This design was run with modified .lib files in place of the original ASAP7 PDK's. Gate delays, capacitances and power were changed (see the excerpt below), so these are not the results of the original ASAP7. The PDK's .lef, .gds and wire RC files are unchanged.

$ cat config.mk
export PLATFORM = asap7
export DESIGN_NAME = raster_line_writer
export DESIGN_NICKNAME = d
export VERILOG_FILES = /design/src/rtl/upscaler_pkg.sv /design/src/rtl/pair_line_ram.sv /design/src/rtl/raster_line_writer.sv
export SDC_FILE = /design/constraint.sdc
export NUM_CORES = 2
export LEC_CHECK = 0
export ABC_CLOCK_PERIOD_IN_PS = 725
export BUFFER_PORTS_ARGS = -buffer_cell BUFx2_ASAP7_75t_R
export CAP_MARGIN = 20
export CORE_MARGIN = 0.5
export CORE_UTILIZATION = 25
export CORNER = TC
export CTS_CLUSTER_SIZE = 40
export DETAILED_ROUTE_END_ITERATION = 10
export PLACE_DENSITY_LB_ADDON = 0.25
export SYNTH_ARGS = -nofsm -noshare
export SYNTH_HDL_FRONTEND = slang
export SYNTH_HIERARCHICAL = 1
export SYNTH_MINIMUM_KEEP_SIZE = 0
export SYNTH_SLANG_ARGS = --single-unit
export TC_NLDM_LIB_FILES = /design/modified/asap7sc7p5t_AO_RVT_TT_nldm_211120.lib /design/modified/asap7sc7p5t_INVBUF_RVT_TT_nldm_220122.lib /design/modified/asap7sc7p5t_OA_RVT_TT_nldm_211120.lib /design/modified/asap7sc7p5t_SIMPLE_RVT_TT_nldm_211120.lib /design/modified/asap7sc7p5t_SEQ_RVT_TT_nldm_220123.lib
$ cat constraint.sdc
# times in ps, capacitances in fF
create_clock -name clk -period 725 [get_ports clk]
set_input_delay 36.25 -clock clk [delete_from_list [all_inputs] [get_ports clk]]
set_output_delay 36.25 -clock clk [all_outputs]
set_load 1 [all_outputs]
$ cat src/rtl/upscaler_pkg.sv
// upscaler_pkg: shared constants and state encoding for the
// 2x upscaler output path (raster_line_writer and its line RAM).
package upscaler_pkg;

  localparam int DATA_WIDTH_DEF = 8;
  localparam int PAIR_WIDTH = 2 * DATA_WIDTH_DEF;

  typedef enum logic [2:0] {
    S_FILL  = 3'd0,
    S_TEVEN = 3'd1,
    S_TODD  = 3'd2,
    S_RD    = 3'd3,
    S_BEVEN = 3'd4,
    S_BODD  = 3'd5
  } state_t;

  function automatic int pair_width(input int dw);
    return 2 * dw;
  endfunction

  function automatic int addr_width(input int depth);
    return (depth > 1) ? $clog2(depth) : 1;
  endfunction

endpackage

$ cat src/rtl/pair_line_ram.sv
// pair_line_ram: simple dual-port line RAM, one write port and
// one read port with a registered (1-cycle latency) output.
module pair_line_ram
  import upscaler_pkg::*;
#(
  parameter int WIDTH = PAIR_WIDTH,
  parameter int DEPTH = 128,
  parameter int AW    = addr_width(DEPTH)
) (
  input  logic             clk,
  input  logic             we,
  input  logic [AW-1:0]    waddr,
  input  logic [WIDTH-1:0] wdata,
  input  logic             re,
  input  logic [AW-1:0]    raddr,
  output logic [WIDTH-1:0] rdata
);

  logic [WIDTH-1:0] mem [DEPTH];

  // Write port: store a bottom pixel pair.
  always_ff @(posedge clk) begin
    if (we) mem[waddr] <= wdata;
  end

  // Read port: registered output, held until the next read.
  always_ff @(posedge clk) begin
    if (re) rdata <= mem[raddr];
  end

endmodule

$ cat src/rtl/raster_line_writer.sv
// raster_line_writer: serialises 2x2 blocks into raster order.
// Optional end-of-frame flag: define RASTER_EOF_EN.
module raster_line_writer
  import upscaler_pkg::*;
#(
  parameter int DATA_WIDTH = DATA_WIDTH_DEF,
  parameter int IMG_WIDTH  = 128,
  parameter int IMG_HEIGHT = 128
) (
  input  logic                  clk,
  input  logic                  rst_n,
  input  logic                  in_valid,
  output logic                  in_ready,
  input  logic [DATA_WIDTH-1:0] in_p00,
  input  logic [DATA_WIDTH-1:0] in_p01,
  input  logic [DATA_WIDTH-1:0] in_p10,
  input  logic [DATA_WIDTH-1:0] in_p11,
  output logic                  out_valid,
  input  logic                  out_ready,
  output logic [DATA_WIDTH-1:0] out_data,
  output logic                  out_last
`ifdef RASTER_EOF_EN
  ,
  output logic                  out_eof
`endif
);

  localparam int PW = pair_width(DATA_WIDTH);
  localparam int CW = addr_width(IMG_WIDTH);
  localparam logic [CW-1:0] COL_LAST = CW'(IMG_WIDTH - 1);
  localparam logic [CW-1:0] COL_ONE  = CW'(1);

  if (IMG_WIDTH < 2 || IMG_HEIGHT < 1) begin : g_bad_dims
    $error("raster_line_writer: bad image dimensions");
  end

  state_t state;
  state_t state_nxt;

  logic [CW-1:0]         col;
  logic [CW-1:0]         col_nxt;
  logic                  col_end;
  logic [DATA_WIDTH-1:0] hold_p00;
  logic [DATA_WIDTH-1:0] hold_p01;
  logic                  load;
  logic                  ram_we;
  logic [CW-1:0]         ram_waddr;
  logic                  ram_re;
  logic [PW-1:0]         ram_rdata;
  logic                  row_done;

  assign col_end = (col == COL_LAST);

  pair_line_ram #(
    .WIDTH (PW),
    .DEPTH (IMG_WIDTH),
    .AW    (CW)
  ) u_ram (
    .clk   (clk),
    .we    (ram_we),
    .waddr (ram_waddr),
    .wdata ({in_p11, in_p10}),
    .re    (ram_re),
    .raddr (col),
    .rdata (ram_rdata)
  );

  // State, column and top-pair hold registers.
  always_ff @(posedge clk or negedge rst_n) begin
    if (!rst_n) begin
      state    <= S_FILL;
      col      <= '0;
      hold_p00 <= '0;
      hold_p01 <= '0;
    end else begin
      state <= state_nxt;
      col   <= col_nxt;
      if (load) begin
        hold_p00 <= in_p00;
        hold_p01 <= in_p01;
      end
    end
  end

  // Next state, handshakes, RAM control and output mux.
  always_comb begin
    state_nxt = state;
    col_nxt   = col;
    in_ready  = 1'b0;
    out_valid = 1'b0;
    out_data  = '0;
    out_last  = 1'b0;
    load      = 1'b0;
    ram_we    = 1'b0;
    ram_waddr = col;
    ram_re    = 1'b0;
    row_done  = 1'b0;
    unique case (state)
      S_FILL: begin
        in_ready = 1'b1;
        if (in_valid) begin
          load      = 1'b1;
          ram_we    = 1'b1;
          state_nxt = S_TEVEN;
        end
      end
      S_TEVEN: begin
        out_valid = 1'b1;
        out_data  = hold_p00;
        if (out_ready) state_nxt = S_TODD;
      end
      S_TODD: begin
        out_valid = 1'b1;
        out_data  = hold_p01;
        out_last  = col_end;
        in_ready  = out_ready && !col_end;
        if (out_ready) begin
          if (col_end) begin
            col_nxt   = '0;
            state_nxt = S_RD;
          end else begin
            col_nxt = col + COL_ONE;
            if (in_valid) begin
              load      = 1'b1;
              ram_we    = 1'b1;
              ram_waddr = col + COL_ONE;
              state_nxt = S_TEVEN;
            end else begin
              state_nxt = S_FILL;
            end
          end
        end
      end
      S_RD: begin
        ram_re    = 1'b1;
        state_nxt = S_BEVEN;
      end
      S_BEVEN: begin
        out_valid = 1'b1;
        out_data  = ram_rdata[DATA_WIDTH-1:0];
        if (out_ready) state_nxt = S_BODD;
      end
      S_BODD: begin
        out_valid = 1'b1;
        out_data  = ram_rdata[PW-1:DATA_WIDTH];
        out_last  = col_end;
        if (out_ready) begin
          if (col_end) begin
            col_nxt   = '0;
            row_done  = 1'b1;
            state_nxt = S_FILL;
          end else begin
            col_nxt   = col + COL_ONE;
            state_nxt = S_RD;
          end
        end
      end
      default: begin
        state_nxt = S_FILL;
      end
    endcase
  end

`ifdef RASTER_EOF_EN
  localparam int RW = addr_width(IMG_HEIGHT);
  localparam logic [RW-1:0] ROW_LAST = RW'(IMG_HEIGHT - 1);
  localparam logic [RW-1:0] ROW_ONE  = RW'(1);

  logic [RW-1:0] row;

  // Input row counter, advanced when a bottom row completes.
  always_ff @(posedge clk or negedge rst_n) begin
    if (!rst_n) begin
      row <= '0;
    end else if (row_done) begin
      row <= (row == ROW_LAST) ? '0 : row + ROW_ONE;
    end
  end

  assign out_eof = (state == S_BODD) && col_end
                && (row == ROW_LAST);
`else
  logic unused_row_done;
  assign unused_row_done = row_done;
`endif

endmodule

$ cat asap7_excerpts/config.mk
# Excerpt of asap7/config.mk
# The design's config.mk overrides what is set with ?=.
export DONT_USE_CELLS          = *x1p*_ASAP7* *xp*_ASAP7*
export DONT_USE_CELLS          += SDF* ICG*
export MIN_ROUTING_LAYER       ?= M2
export MIN_CLK_ROUTING_LAYER   ?= M4
export MAX_ROUTING_LAYER       ?= M7
$ cat asap7_excerpts/tech.lef
# Excerpt of asap7/lef/asap7_tech_1x_201209.lef
LAYER M2
  TYPE ROUTING ;
  DIRECTION HORIZONTAL ;
  WIDTH 0.018 ;
  PITCH 0.045 0.036 ;
END M2
LAYER M3
  TYPE ROUTING ;
  DIRECTION VERTICAL ;
  PITCH 0.036 ;
  WIDTH 0.018 ;
END M3
LAYER M4
  TYPE ROUTING ;
  DIRECTION HORIZONTAL ;
  PITCH 0.048 ;
  WIDTH 0.024 ;
END M4
LAYER M5
  TYPE ROUTING ;
  DIRECTION VERTICAL ;
  PITCH 0.048 ;
  WIDTH 0.024 ;
END M5
LAYER M6
  TYPE ROUTING ;
  DIRECTION HORIZONTAL ;
  PITCH 0.064 ;
  WIDTH 0.032 ;
END M6
LAYER M7
  TYPE ROUTING ;
  DIRECTION VERTICAL ;
  PITCH 0.064 ;
  WIDTH 0.032 ;
  TYPE ROUTING ;
  DIRECTION VERTICAL ;
END M7
# Excerpt of asap7/lef/asap7sc7p5t_28_R_1x_220121a.lef
SITE asap7sc7p5t
  CLASS CORE ;
  SIZE 0.054 BY 0.270 ;
END asap7sc7p5t
$ cat asap7_excerpts/setRC.tcl
# Excerpt of asap7/setRC.tcl
# kohm/um and fF/um, for estimates until the routed wires are extracted.
set_layer_rc -layer M2 -resistance 4.62311E-02 -capacitance 1.84542E-01
set_layer_rc -layer M3 -resistance 3.63251E-02 -capacitance 1.53955E-01
set_layer_rc -layer M4 -resistance 2.03083E-02 -capacitance 1.89434E-01
set_layer_rc -layer M5 -resistance 1.93005E-02 -capacitance 1.71593E-01
set_layer_rc -layer M6 -resistance 1.18619E-02 -capacitance 1.76146E-01
set_layer_rc -layer M7 -resistance 1.25311E-02 -capacitance 1.47030E-01
set_wire_rc -signal -resistance 3.23151E-02 -capacitance 1.73323E-01
set_wire_rc -clock -resistance 5.13971E-02 -capacitance 1.44549E-01
$ cat asap7_excerpts/modified/cells.lib
/* Modified .lib (not the original ASAP7 values) */
/* An excerpt, not the whole library; the values are the modified ones that the flow read. Cells:
   for some kinds of gate, the type with the most total area after synthesis. It also covers part of
   the worst setup path after synthesis. Some of that path's arcs have their delay table, with only
   the index points near the path's slews and loads. Where several tables fit an arc's edges, the
   slowest sets its delay; tables that set no delay on this path are left out. Further tables are
   examples, with their first few index points only. All files have the units and conditions of the
   first. Everything else is left out. */
/* /design/modified/asap7sc7p5t_AO_RVT_TT_nldm_211120.lib (modified) */
library (asap7sc7p5t_AO_RVT_TT_nldm_211120) {
  delay_model : table_lookup;
  capacitive_load_unit (1,ff);
  leakage_power_unit : "1pW";
  time_unit : "1ps";
  voltage_unit : "1V";
  input_threshold_pct_fall : 50;
  input_threshold_pct_rise : 50;
  nom_voltage : 0.7;
  output_threshold_pct_fall : 50;
  output_threshold_pct_rise : 50;
  slew_lower_threshold_pct_fall : 10;
  slew_lower_threshold_pct_rise : 10;
  slew_upper_threshold_pct_fall : 90;
  slew_upper_threshold_pct_rise : 90;
  lu_table_template (delay_template_7x7_x1) {
    variable_1 : input_net_transition;
    variable_2 : total_output_net_capacitance;
  }
  power_lut_template (power_template_7x7_x1) {
    variable_1 : input_transition_time;
    variable_2 : total_output_net_capacitance;
  }
  cell (AO21x1_ASAP7_75t_R) {
    area : 0.08748;
    leakage_power () {
      value : 137.106;
    }
    pin (Y) {
      direction : output;
      function : "(A1 * A2) + (B)";
      max_capacitance : 46.08;
      timing () {
        related_pin : "B";
        timing_sense : positive_unate;
        timing_type : combinational;
        when : "(!A1 * A2)";
        cell_fall (delay_template_7x7_x1) {
          index_1 ("5, 10, 20");
          index_2 ("0.72, 1.44");
          values ( \
            "22.2667, 25.5315", \
            "23.6025, 26.8676", \
            "26.3406, 29.584" \
          );
        }
      }
      internal_power () {
        related_pin : "B";
        when : "(!A1 * !A2)";
        rise_power (power_template_7x7_x1) {
          index_1 ("5, 10, 20");
          index_2 ("0.72, 1.44, 2.88");
          values ( \
            "0.109158, 0.113536, 0.117121", \
            "0.104665, 0.108796, 0.112512", \
            "0.100263, 0.103744, 0.108434" \
          );
        }
      }
    }
    pin (A1) {
      direction : input;
      capacitance : 0.589387;
    }
    pin (A2) {
      direction : input;
      capacitance : 0.604221;
    }
    pin (B) {
      direction : input;
      capacitance : 0.604981;
    }
  }
}
/* /design/modified/asap7sc7p5t_INVBUF_RVT_TT_nldm_220122.lib (modified) */
library (asap7sc7p5t_INVBUF_RVT_TT_nldm_211120) {
  lu_table_template (delay_template_7x7_x1) {
    variable_1 : input_net_transition;
    variable_2 : total_output_net_capacitance;
  }
  cell (BUFx2_ASAP7_75t_R) {
    area : 0.0729;
    leakage_power () {
      value : 109.141;
    }
    pin (Y) {
      direction : output;
      function : "A";
      max_capacitance : 92.16;
      timing () {
        related_pin : "A";
        timing_sense : positive_unate;
        timing_type : combinational;
        cell_rise (delay_template_7x7_x1) {
          index_1 ("5, 10, 20, 40");
          index_2 ("2.88, 5.76, 11.52");
          values ( \
            "19.6749, 25.4798, 36.5932", \
            "21.3344, 27.2457, 38.2929", \
            "24.4944, 30.2737, 41.3183", \
            "29.7984, 35.638, 46.7298" \
          );
        }
      }
    }
    pin (A) {
      direction : input;
      capacitance : 0.614421;
    }
  }
  cell (INVx1_ASAP7_75t_R) {
    area : 0.04374;
    leakage_power () {
      value : 49.1124;
    }
    pin (Y) {
      direction : output;
      function : "!A";
      max_capacitance : 46.08;
      timing () {
        related_pin : "A";
        timing_sense : negative_unate;
        timing_type : combinational;
        cell_rise (delay_template_7x7_x1) {
          index_1 ("40, 80");
          index_2 ("0.72, 1.44");
          values ( \
            "20.0831, 26.4942", \
            "26.9873, 35.9978" \
          );
        }
      }
    }
    pin (A) {
      direction : input;
      capacitance : 0.582732;
    }
  }
}
/* /design/modified/asap7sc7p5t_OA_RVT_TT_nldm_211120.lib (modified) */
library (asap7sc7p5t_OA_RVT_TT_nldm_211120) {
  lu_table_template (delay_template_7x7_x1) {
    variable_1 : input_net_transition;
    variable_2 : total_output_net_capacitance;
  }
  cell (OA211x2_ASAP7_75t_R) {
    area : 0.11664;
    leakage_power () {
      value : 201.226;
    }
    pin (Y) {
      direction : output;
      function : "(A1 * B * C) + (A2 * B * C)";
      max_capacitance : 92.16;
      timing () {
        related_pin : "A1";
        timing_sense : positive_unate;
        timing_type : combinational;
        cell_rise (delay_template_7x7_x1) {
          index_1 ("5, 10, 20");
          index_2 ("1.44, 2.88");
          values ( \
            "19.5369, 22.6461", \
            "20.5833, 23.6964", \
            "22.8818, 25.9837" \
          );
        }
      }
    }
    pin (A1) {
      direction : input;
      capacitance : 0.434402;
    }
    pin (A2) {
      direction : input;
      capacitance : 0.460048;
    }
    pin (B) {
      direction : input;
      capacitance : 0.350493;
    }
    pin (C) {
      direction : input;
      capacitance : 0.359964;
    }
  }
}
/* /design/modified/asap7sc7p5t_SIMPLE_RVT_TT_nldm_211120.lib (modified) */
library (asap7sc7p5t_SIMPLE_RVT_TT_nldm_211120) {
  lu_table_template (delay_template_7x7_x1) {
    variable_1 : input_net_transition;
    variable_2 : total_output_net_capacitance;
  }
  power_lut_template (power_template_7x7_x1) {
    variable_1 : input_transition_time;
    variable_2 : total_output_net_capacitance;
  }
  cell (AND2x2_ASAP7_75t_R) {
    area : 0.08748;
    leakage_power () {
      value : 112.34;
    }
    pin (Y) {
      direction : output;
      function : "(A * B)";
      max_capacitance : 92.16;
    }
    pin (A) {
      direction : input;
      capacitance : 0.410827;
    }
    pin (B) {
      direction : input;
      capacitance : 0.447374;
    }
  }
  cell (AND3x1_ASAP7_75t_R) {
    area : 0.08748;
    pin (Y) {
      direction : output;
      function : "(A * B * C)";
      max_capacitance : 46.08;
      timing () {
        related_pin : "C";
        timing_sense : positive_unate;
        timing_type : combinational;
        cell_rise (delay_template_7x7_x1) {
          index_1 ("10, 20, 40");
          index_2 ("0.72, 1.44");
          values ( \
            "30.5983, 35.3136", \
            "32.8051, 37.5081", \
            "36.4615, 41.2799" \
          );
        }
      }
    }
    pin (A) {
      direction : input;
      capacitance : 0.501292;
    }
    pin (B) {
      direction : input;
      capacitance : 0.470063;
    }
    pin (C) {
      direction : input;
      capacitance : 0.469446;
    }
  }
  cell (NAND2x1_ASAP7_75t_R) {
    area : 0.08748;
    leakage_power () {
      value : 83.0243;
    }
    pin (Y) {
      direction : output;
      function : "(!A) + (!B)";
      max_capacitance : 46.08;
    }
    pin (A) {
      direction : input;
      capacitance : 0.81195;
    }
    pin (B) {
      direction : input;
      capacitance : 0.812071;
    }
  }
  cell (NAND3x2_ASAP7_75t_R) {
    area : 0.2916;
    pin (Y) {
      direction : output;
      function : "(!A) + (!B) + (!C)";
      max_capacitance : 92.16;
      timing () {
        related_pin : "B";
        timing_sense : negative_unate;
        timing_type : combinational;
        cell_rise (delay_template_7x7_x1) {
          index_1 ("40, 80, 160");
          index_2 ("2.88, 5.76");
          values ( \
            "30.5466, 37.7056", \
            "41.633, 51.4342", \
            "57.7093, 71.1344" \
          );
        }
      }
    }
    pin (A) {
      direction : input;
      capacitance : 2.16795;
    }
    pin (B) {
      direction : input;
      capacitance : 2.11918;
    }
    pin (C) {
      direction : input;
      capacitance : 1.95543;
    }
  }
  cell (NOR2x1_ASAP7_75t_R) {
    area : 0.08748;
    leakage_power () {
      value : 105.861;
    }
    pin (Y) {
      direction : output;
      function : "(!A * !B)";
      max_capacitance : 46.08;
      timing () {
        related_pin : "B";
        timing_sense : negative_unate;
        timing_type : combinational;
        cell_fall (delay_template_7x7_x1) {
          index_1 ("40, 80");
          index_2 ("0.72, 1.44, 2.88, 5.76");
          values ( \
            "17.1117, 21.9233, 29.3488, 40.7611", \
            "22.611, 29.0758, 39.3169, 54.5469" \
          );
        }
      }
      internal_power () {
        related_pin : "B";
        rise_power (power_template_7x7_x1) {
          index_1 ("5, 10, 20");
          index_2 ("0.72, 1.44");
          values ( \
            "0.218958, 0.223249", \
            "0.212016, 0.218619", \
            "0.20725, 0.210768" \
          );
        }
      }
    }
    pin (A) {
      direction : input;
      capacitance : 1.00136;
    }
    pin (B) {
      direction : input;
      capacitance : 1.01718;
    }
  }
  cell (OR4x1_ASAP7_75t_R) {
    area : 0.10206;
    leakage_power () {
      value : 135.905;
    }
    pin (Y) {
      direction : output;
      function : "(A) + (B) + (C) + (D)";
      max_capacitance : 46.08;
      timing () {
        related_pin : "A";
        timing_sense : positive_unate;
        timing_type : combinational;
        cell_rise (delay_template_7x7_x1) {
          index_1 ("5, 10, 20");
          index_2 ("0.72, 1.44");
          values ( \
            "10.6622, 13.0841", \
            "12.0012, 14.4117", \
            "14.304, 16.7158" \
          );
        }
      }
    }
    pin (A) {
      direction : input;
      capacitance : 0.494825;
    }
    pin (B) {
      direction : input;
      capacitance : 0.45804;
    }
    pin (C) {
      direction : input;
      capacitance : 0.454655;
    }
    pin (D) {
      direction : input;
      capacitance : 0.470803;
    }
  }
  cell (TIEHIx1_ASAP7_75t_R) {
    area : 0.04374;
    leakage_power () {
      value : 1.3854;
    }
    pin (H) {
      direction : output;
      function : "1";
    }
  }
  cell (XNOR2x1_ASAP7_75t_R) {
    area : 0.17496;
    pin (Y) {
      direction : output;
      function : "(A * B) + (!A * !B)";
      max_capacitance : 46.08;
      timing () {
        related_pin : "B";
        timing_sense : positive_unate;
        timing_type : combinational;
        when : "A";
        cell_fall (delay_template_7x7_x1) {
          index_1 ("10, 20, 40");
          index_2 ("2.88, 5.76");
          values ( \
            "27.8795, 36.9029", \
            "31.6371, 40.6704", \
            "37.9884, 47.0195" \
          );
        }
      }
    }
    pin (A) {
      direction : input;
      capacitance : 1.65632;
    }
    pin (B) {
      direction : input;
      capacitance : 1.65282;
    }
  }
  cell (XNOR2x2_ASAP7_75t_R) {
    area : 0.16038;
    leakage_power () {
      value : 208.153;
    }
    pin (Y) {
      direction : output;
      function : "(A * B) + (!A * !B)";
      max_capacitance : 92.16;
    }
    pin (A) {
      direction : input;
      capacitance : 1.06019;
    }
    pin (B) {
      direction : input;
      capacitance : 1.02498;
    }
  }
}
/* /design/modified/asap7sc7p5t_SEQ_RVT_TT_nldm_220123.lib (modified) */
library (asap7sc7p5t_SEQ_RVT_TT_nldm_220123) {
  lu_table_template (delay_template_7x7) {
    variable_1 : input_net_transition;
    variable_2 : total_output_net_capacitance;
  }
  power_lut_template (passive_power_template_7x1) {
    variable_1 : input_transition_time;
  }
  cell (DFFASRHQNx1_ASAP7_75t_R) {
    area : 0.37908;
    pin (QN) {
      direction : output;
      function : "IQN";
      max_capacitance : 46.08;
      timing () {
        related_pin : "CLK";
        timing_sense : non_unate;
        timing_type : rising_edge;
        cell_fall (delay_template_7x7) {
          index_1 ("5, 10, 20");
          index_2 ("2.88, 5.76, 11.52, 23.04");
          values ( \
            "86.0366, 103.226, 130.893, 180.527", \
            "88.2501, 105.439, 133.112, 182.742", \
            "92.5519, 109.744, 137.42, 187.05" \
          );
        }
      }
    }
    pin (CLK) {
      direction : input;
      capacitance : 0.532334;
    }
    pin (D) {
      direction : input;
      capacitance : 0.645931;
    }
    pin (RESETN) {
      direction : input;
      capacitance : 0.850758;
    }
    pin (SETN) {
      direction : input;
      capacitance : 1.24137;
    }
    ff (IQN,IQNN) {
      clear : "!SETN";
      clocked_on : "CLK";
      next_state : "!D";
      preset : "!RESETN";
    }
  }
  cell (DFFHQNx1_ASAP7_75t_R) {
    area : 0.2916;
    leakage_power () {
      value : 264.198;
    }
    pin (QN) {
      direction : output;
      function : "IQN";
      max_capacitance : 46.08;
    }
    pin (CLK) {
      direction : input;
      capacitance : 0.545946;
      internal_power () {
        when : "(!D * !QN)";
        fall_power (passive_power_template_7x1) {
          index_1 ("5, 10");
          values ( \
            "0.677128, 0.673078" \
          );
        }
      }
    }
    pin (D) {
      direction : input;
      capacitance : 0.642645;
    }
    ff (IQN,IQNN) {
      clocked_on : "CLK";
      next_state : "!D";
    }
  }
}
# results with the modified .lib
Word level (Yosys, flattened, before mapping) --
Memory sizes are Yosys's and may differ from the RTL's. A register that Yosys moved wholly into a read port is not among the register bits. Index checks and enable logic that the tools add are counted.
Storage, ports and cells: output and inout port bits 11, memories 1, bits in registers 26, RAM bits 2048, input port bits 36
Memories:
- u_ram.mem | words 128, width 16, read ports 1, clocked after Yosys merged registers in 1, wr ports 1, RTL line pair_line_ram.sv:19 | logic [WIDTH-1:0] mem [DEPTH];
Operators by class: reductions and logical operators 7, equality and inequality tests 11, add/subtract/negate cells 1, muxes and demuxes 25
Operator list (count):
- $mux W7 | 5
- $pmux W8 S4 | 1
- $pmux W3 S6 | 1
- $mux W3 | 5
- $ne A2 B2 Y1 const B | 5
- $mux W1 | 9
- $add A7 B1 Y7 const B | 1
- $eq A7 B7 Y1 const B | 1
- $eq A3 B2 Y1 const B | 2
- $eq A3 B3 Y1 const B | 2
- $reduce_and A5 Y1 | 1
- $mux W2 | 2
- $pmux W1 S2 | 2
- $reduce_or A4 Y1 | 1
- $eq A3 B1 Y1 const B | 1
- $logic_not A3 Y1 | 1
- $reduce_and A2 Y1 | 1
- $reduce_or A2 Y1 | 1
- $logic_and A1 B1 Y1 | 1
- $logic_not A1 Y1 | 1

Longest topological paths before layout --
word-level depth 6, mapped depth 15, mapped depth without buffers 10

By module --
The synthesis kept the hierarchy.
Modules (own cells, without submodules):
- pair_line_ram | area each 1375.215 µm², cells each 10888, times used 1, sequential area each 601.862 µm²
- raster_line_writer | area each 33.724 µm², cells each 245, times used 1, sequential area each 9.856 µm²

Least setup slack after synthesis --
Ideal clock, no wire load.
path kind register to register, start reg state[0], end mem u_ram/mem[116][3] in the netlist's numbering, required time 717.1 ps, stages on the path, launching flop included 14, slack 204.4 ps, setup time 7.9 ps, arrival 512.6 ps, clock period less this slack 520.6 ps, cells stage by stage DFFASRHQNx1 > NAND3x2 > NOR2x1 > BUFx2 > AND4x1 > XNOR2x1 > INVx1 > AND2x2 > AND3x1 > BUFx2 > AND2x2 > BUFx2 > NOR2x1 > AO21x1
RTL lines:
- from (decl) | RTL line raster_line_writer.sv:37 | state_t state;
- from (signal assigned) | RTL line raster_line_writer.sv:76 | state <= state_nxt;
- $eq A3 B2 Y1 | RTL line raster_line_writer.sv:98 | unique case (state)
- $mux W7 | RTL line raster_line_writer.sv:98
- via ram_waddr[3] | RTL line raster_line_writer.sv:47 | logic [CW-1:0] ram_waddr;
- to (decl) | RTL line pair_line_ram.sv:19
The timed path passes the listed nets, and every way through them passes these cells.

Worst setup path after layout --
start reg state[0], end mem u_ram/mem[59][14] in the netlist's numbering
Same word-level chain as after synthesis.

Cells and area after synthesis, for the excerpt's cell types --
Cells by type:
- DFFHQNx1 | count 2064, total area 601.862 µm²
- AO21x1 | count 2408, total area 210.652 µm²
- NOR2x1 | count 2063, total area 180.471 µm²
- OA211x2 | count 777, total area 90.629 µm²
- BUFx2 | count 1000, total area 72.900 µm²
- NAND2x1 | count 675, total area 59.049 µm²
- AND2x2 | count 399, total area 34.905 µm²
- INVx1 | count 675, total area 29.524 µm²
- OR4x1 | count 188, total area 19.187 µm²
- DFFASRHQNx1 | count 26, total area 9.856 µm²
- AND3x1 | count 100, total area 8.748 µm²
- XNOR2x2 | count 8, total area 1.283 µm²
- XNOR2x1 | count 3, total area 0.525 µm²
- NAND3x2 | count 1, total area 0.292 µm²
- TIEHIx1 | count 1, total area 0.044 µm²
- types not in the excerpt (29) | count 745, total area 89.011 µm²
- all cells | count 11133, total area 1408.938 µm²

Slew, load and delay along the worst setup path after synthesis --
Ideal clock, no wire load.
Launch: path kind register to register, launch clock arrival 0.0 ps
Arcs:
- DFFASRHQNx1 | pins CLK to QN, transitions rise to fall, input slew 0.0 ps, output load 6.47 fF, arc delay 104.4 ps
- NAND3x2 | pins B to Y, transitions fall to rise, input slew 77.8 ps, output load 5.30 fF, arc delay 49.2 ps
- NOR2x1 | pins B to Y, transitions rise to fall, input slew 52.6 ps, output load 1.70 fF, arc delay 25.7 ps
- BUFx2 | pins A to Y, transitions fall to fall, input slew 34.7 ps, output load 5.31 fF, arc delay 34.7 ps
- AND4x1 | pins B to Y, transitions fall to fall, input slew 21.8 ps, output load 1.65 fF, arc delay 30.1 ps
- XNOR2x1 | pins B to Y, transitions fall to fall, input slew 18.7 ps, output load 4.34 fF, arc delay 35.8 ps
- INVx1 | pins A to Y, transitions fall to rise, input slew 41.1 ps, output load 0.92 fF, arc delay 22.0 ps
- AND2x2 | pins B to Y, transitions rise to rise, input slew 24.7 ps, output load 1.94 fF, arc delay 33.5 ps
- AND3x1 | pins C to Y, transitions rise to rise, input slew 17.9 ps, output load 0.61 fF, arc delay 31.7 ps
- BUFx2 | pins A to Y, transitions rise to rise, input slew 16.5 ps, output load 3.58 fF, arc delay 24.8 ps
- AND2x2 | pins B to Y, transitions rise to rise, input slew 18.9 ps, output load 3.88 fF, arc delay 37.2 ps
- BUFx2 | pins A to Y, transitions rise to rise, input slew 28.0 ps, output load 10.17 fF, arc delay 40.9 ps
- NOR2x1 | pins B to Y, transitions rise to fall, input slew 46.2 ps, output load 0.60 fF, arc delay 17.1 ps
- AO21x1 | pins B to Y, transitions fall to fall, input slew 18.8 ps, output load 0.64 fF, arc delay 25.6 ps
At the end point: arrival 512.6 ps, required time 717.1 ps, slack 204.5 ps

# results with the modified .lib
==> impl_metrics.xml <==
<?xml version="1.0" encoding="UTF-8"?>
<metrics>
  <group name="job">
    <metric name="cap_violations" unit="">0</metric>
  </group>
  <group name="timing">
    <metric name="finalHoldViolCount" unit="">0</metric>
    <metric name="fmaxAchievable" unit="MHz">1500</metric>
    <metric name="worst_slew_margin_rel" unit="%">-15.4</metric>
    <metric name="period_share" unit="%">92.2</metric>
    <metric name="timing.setup.tns" unit="ps">0</metric>
    <metric name="worstMarginPinSlew" unit="ps">369</metric>
    <metric name="timing.final.max_slew_violations" unit="">34</metric>
    <metric name="setup_slack" unit="ps">56.8</metric>
    <metric name="fin_worst_skew" unit="ps">18.1</metric>
    <metric name="finalCriticalPeriod" unit="ps">668</metric>
    <metric name="grt_setup_unrepaired" unit="">no</metric>
    <metric name="setup_violations" unit="">0</metric>
  </group>
  <group name="clocking">
    <metric name="cts_made_buffers" unit="">114</metric>
    <metric name="clk-insertion-delay-late" unit="ps">138</metric>
    <metric name="cts.reportedPaths.clkPinSlew" unit="ps">18</metric>
    <metric name="cts_tree" unit="">built</metric>
    <metric name="clock_sinks" unit="">2090</metric>
    <metric name="ctsRootBufferMaster" unit="">BUFx16f</metric>
    <metric name="h_tree_level_count" unit="">3</metric>
    <metric name="cts_post_setup_buffers_inserted" unit="">0</metric>
    <metric name="cts.hold.buffers_added" unit="">162</metric>
    <metric name="maximum_number_of_buffers_from_clock_root_to_sink" unit="">4</metric>
    <metric name="ctsResizeCount" unit="">0</metric>
  </group>
  <group name="synthesis">
    <metric name="synth-seq-cells" unit="">2090</metric>
    <metric name="synth_top_area_share" unit="%">42.7</metric>
    <metric name="postSynth.asyncResetShare" unit="%">1.24</metric>
    <metric name="number_of_instances_in_the_synthesized_netlist" unit="">11100</metric>
    <metric name="synth-warning-count" unit="">33</metric>
    <metric name="synthesis.area" unit="sq um">1410</metric>
    <metric name="dominantRegCellSynth" unit="">DFFHQNx1</metric>
    <metric name="synth_top_area_cell" unit="">DFFHQNx1</metric>
    <metric name="ys_seq_area_share" unit="%">43.4</metric>
    <metric name="syn_area_per_cell" unit="sq um">0.127</metric>
    <metric name="synth.top_cells.by_area" unit="">DFFHQNx1 43%, AO21x1 15%, NOR2x1 13%</metric>
    <metric name="post_synth_num_cell_types" unit="">44</metric>
  </group>
  <group name="hold_path">
    <metric name="whs_path_depth" unit="">5</metric>
    <metric name="startpoint_of_the_lowest_slack_hold_path" unit="">in_p10[4]</metric>
    <metric name="hold_path_class" unit="">in2reg</metric>
    <metric name="hold_end" unit="">u_ram/mem[33][4]</metric>
  </group>
  <group name="routing">
    <metric name="route.vias.total" unit="">95900</metric>
    <metric name="routed_wirelength" unit="mm">40.4</metric>
    <metric name="routed_via_density" unit="">8.15</metric>
    <metric name="route.detailed.wl_per_inst" unit="um">3.44</metric>
    <metric name="postRouteAntennaNets" unit="">0</metric>
    <metric name="drtIter0Drc" unit="">2372</metric>
    <metric name="wl_m4" unit="mm">2.50</metric>
    <metric name="m2_length" unit="mm">18.2</metric>
    <metric name="m3_routed_length" unit="mm">19.3</metric>
    <metric name="dr.pass1.iters" unit="">6</metric>
    <metric name="drcViolationCount" unit="">0</metric>
  </group>
  <group name="worst_setup_path">
    <metric name="r2r_end" unit="">u_ram/mem[59][14]</metric>
    <metric name="critPathMaxFanout" unit="">32</metric>
    <metric name="r2r_setup_slack" unit="ps">57</metric>
    <metric name="critical_path_required" unit="ps">846</metric>
    <metric name="rr_startpoint" unit="">state[0]</metric>
    <metric name="reg2regPathDepth" unit="">10</metric>
    <metric name="timing.critical_path.from_type" unit="">register</metric>
    <metric name="worst_setup_path_end_kind" unit="">register</metric>
    <metric name="criticalPathCategory" unit="">reg2reg</metric>
    <metric name="arrival" unit="ps">790</metric>
  </group>
  <group name="power_and_ir_drop">
    <metric name="vdd_drop_max" unit="mV">3.48</metric>
    <metric name="power.leakage" unit="nW">1480</metric>
    <metric name="power" unit="mW">15.4</metric>
    <metric name="power_density" unit="nW/um^2">10500</metric>
  </group>
  <group name="placed_design">
    <metric name="dpl.hpwl" unit="mm">24.3</metric>
    <metric name="place.gp.congestion" unit="">0.564</metric>
    <metric name="place_area" unit="sq um">1400</metric>
    <metric name="placement.io_buffers" unit="">46</metric>
    <metric name="post-place-ws" unit="ps">86.7</metric>
  </group>
  <group name="cells_and_area">
    <metric name="fill_cells" unit="">24600</metric>
    <metric name="most_frequent_cells_in_the_layout" unit="">2408 x AO21x1, 2064 x DFFHQNx1, 2063 x NOR2x1, 777 x OA211x2, 682 x INVx1</metric>
    <metric name="final_core_utilization" unit="%">26.1</metric>
    <metric name="finish.net_count" unit="">10700</metric>
    <metric name="syn2layout_area_growth" unit="%">4.01</metric>
    <metric name="commonest_non_fill_non_tap_cell_in_the_layout" unit="">AO21x1</metric>
    <metric name="drive_gt1_share" unit="%">20.5</metric>
    <metric name="diodes" unit="">0</metric>
    <metric name="stdcell_area" unit="sq um">1470</metric>
  </group>
  <group name="floorplanning">
    <metric name="initial_utilization" unit="%">25.1</metric>
    <metric name="core_area" unit="sq um">5610</metric>
    <metric name="core.rowCount" unit="">277</metric>
    <metric name="fp.dieArea" unit="sq um">5790</metric>
    <metric name="fp.dieH" unit="um">76.1</metric>
    <metric name="die-width" unit="um">76.1</metric>
    <metric name="boundaryPins" unit="">47</metric>
  </group>
  <group name="grt">
    <metric name="grt_overflow_total" unit="">0</metric>
    <metric name="grt_max_degree" unit="">136</metric>
    <metric name="track_usage" unit="%">8.03</metric>
    <metric name="grt_pass1_vias" unit="">81100</metric>
    <metric name="grt_pass1_wl" unit="mm">56.0</metric>
  </group>
  <group name="outcome">
    <metric name="violated_checks" unit="">max-slew violations</metric>
    <metric name="status" unit="">finished with violations</metric>
  </group>
</metrics>
==> worst max-delay path: stages (launching register included) <==
cell	delay, ps
DFFASRHQNx1	118
NAND3x2	45
OR3x1	33
OR3x1	26
NAND2x1	40
INVx1	30
AND2x2	59
AND3x1	83
AND2x2	120
NOR2x1	35
AO21x1	31
==> flip-flops by register name, indices dropped and copies added, names as in the netlist <==
| signal | count |
|---|---|
| hold_p00 | 8 |
| u_ram/mem | 2048 |
| col | 7 |
| u_ram/rdata | 16 |
| state | 3 |
| hold_p01 | 8 |
==> kinds of logic (layout without fill, tap and decap cells) <==
kind of cell | Yosys count | count (layout) | synth area share (%)
AOI/OAI and AO/OA | 3577 | 3577 | 25.3
xor gates and xnor gates | 11 | 11 | 0.128
buffers and inverters | 1782 | 1413 | 7.99
DFF | 2090 | 2090 | 43.4
other | 1 | 26 | 0.00310
and+or+nand+nor | 3672 | 3672 | 23.1
==> where the power goes <==
group / internal (mW) / switching (mW)
combinational: 2.74 / 3.10
clock: 1.07 / 1.42
sequential: 6.33 / 0.698
total: 10.1 / 5.22
==> cell usage after synthesis (2+ instances only) <==
master,instances
INVx2,2
AO32x1,27
AOI211x1,119
XNOR2x2,8
OR2x2,143
NAND2x1,675
OA222x2,16
DFFHQNx1,2064
AND3x1,100
AOI21x1,61
AO33x2,10
OAI21x1,6
AND2x4,19
INVx1,675
NOR2x1,2063
AND2x2,399
AO21x1,2408
BUFx4f,6
NOR2x2,2
OR3x1,58
OR5x1,3
BUFx3,85
AND4x1,15
OA211x2,777
DFFASRHQNx1,26
AO221x1,44
BUFx6f,12
OA21x2,63
OAI22x1,2
OR4x1,188
OA33x2,43
XNOR2x1,3
BUFx2,1000
==> final cells by class <==
| cell class | count | area, sq um | share of cell area [%] |
|---|---|---|---|
| multi-input cells | 7260 | 685 | 46.7 |
| repair buffers | 528 | 51.6 | 3.52 |
| flip-flops and latches | 2090 | 612 | 41.7 |
| clock inverters | 91 | 8.51 | 0.581 |
| tie cells | 26 | 1.14 | 0.0776 |
| well taps | 972 | 28.3 | 1.93 |
| clock buffers | 115 | 49.3 | 3.36 |
| inverters | 679 | 30.4 | 2.07 |
==> metal layers <==
| metal | up-vias | part of all wire (%) | track usage, % |
|---|---|---|---|
| M1 | 36200 | - | - |
| M2 | 55800 | 45 | 20.4 |
| M3 | 3599 | 48 | 16.3 |
| M4 | 267 | 6.2 | 1.48 |
| M5 | 2 | 1.2 | 0.746 |
| M6 | 0 | 0 | 0 |
| M7 | - | 0 | 0 |
==> how the worst max path moves through the flow <==
stage	startpoint	endpoint	cells after the start
after detailed placement	state[0]	u_ram/mem[59][14]	10
after floorplan	state[0]	u_ram/mem[116][3]	13
after global placement	state[0]	u_ram/mem[15][9]	10
after global routing	state[0]	u_ram/mem[59][14]	10
after CTS	state[0]	u_ram/mem[59][14]	10
final	state[0]	u_ram/mem[59][14]	10
==> stage by stage <==
stage | hold slack, ps | instances
floorplan | 9.16 | 11200
global placement | 53.8 | 11400
detailed placement | 53.7 | 11400
CTS | 0.571 | 11800
global route | 13.3 | 11800
finish | 25.8 | 11800
Power figures use the tool's default switching activity.
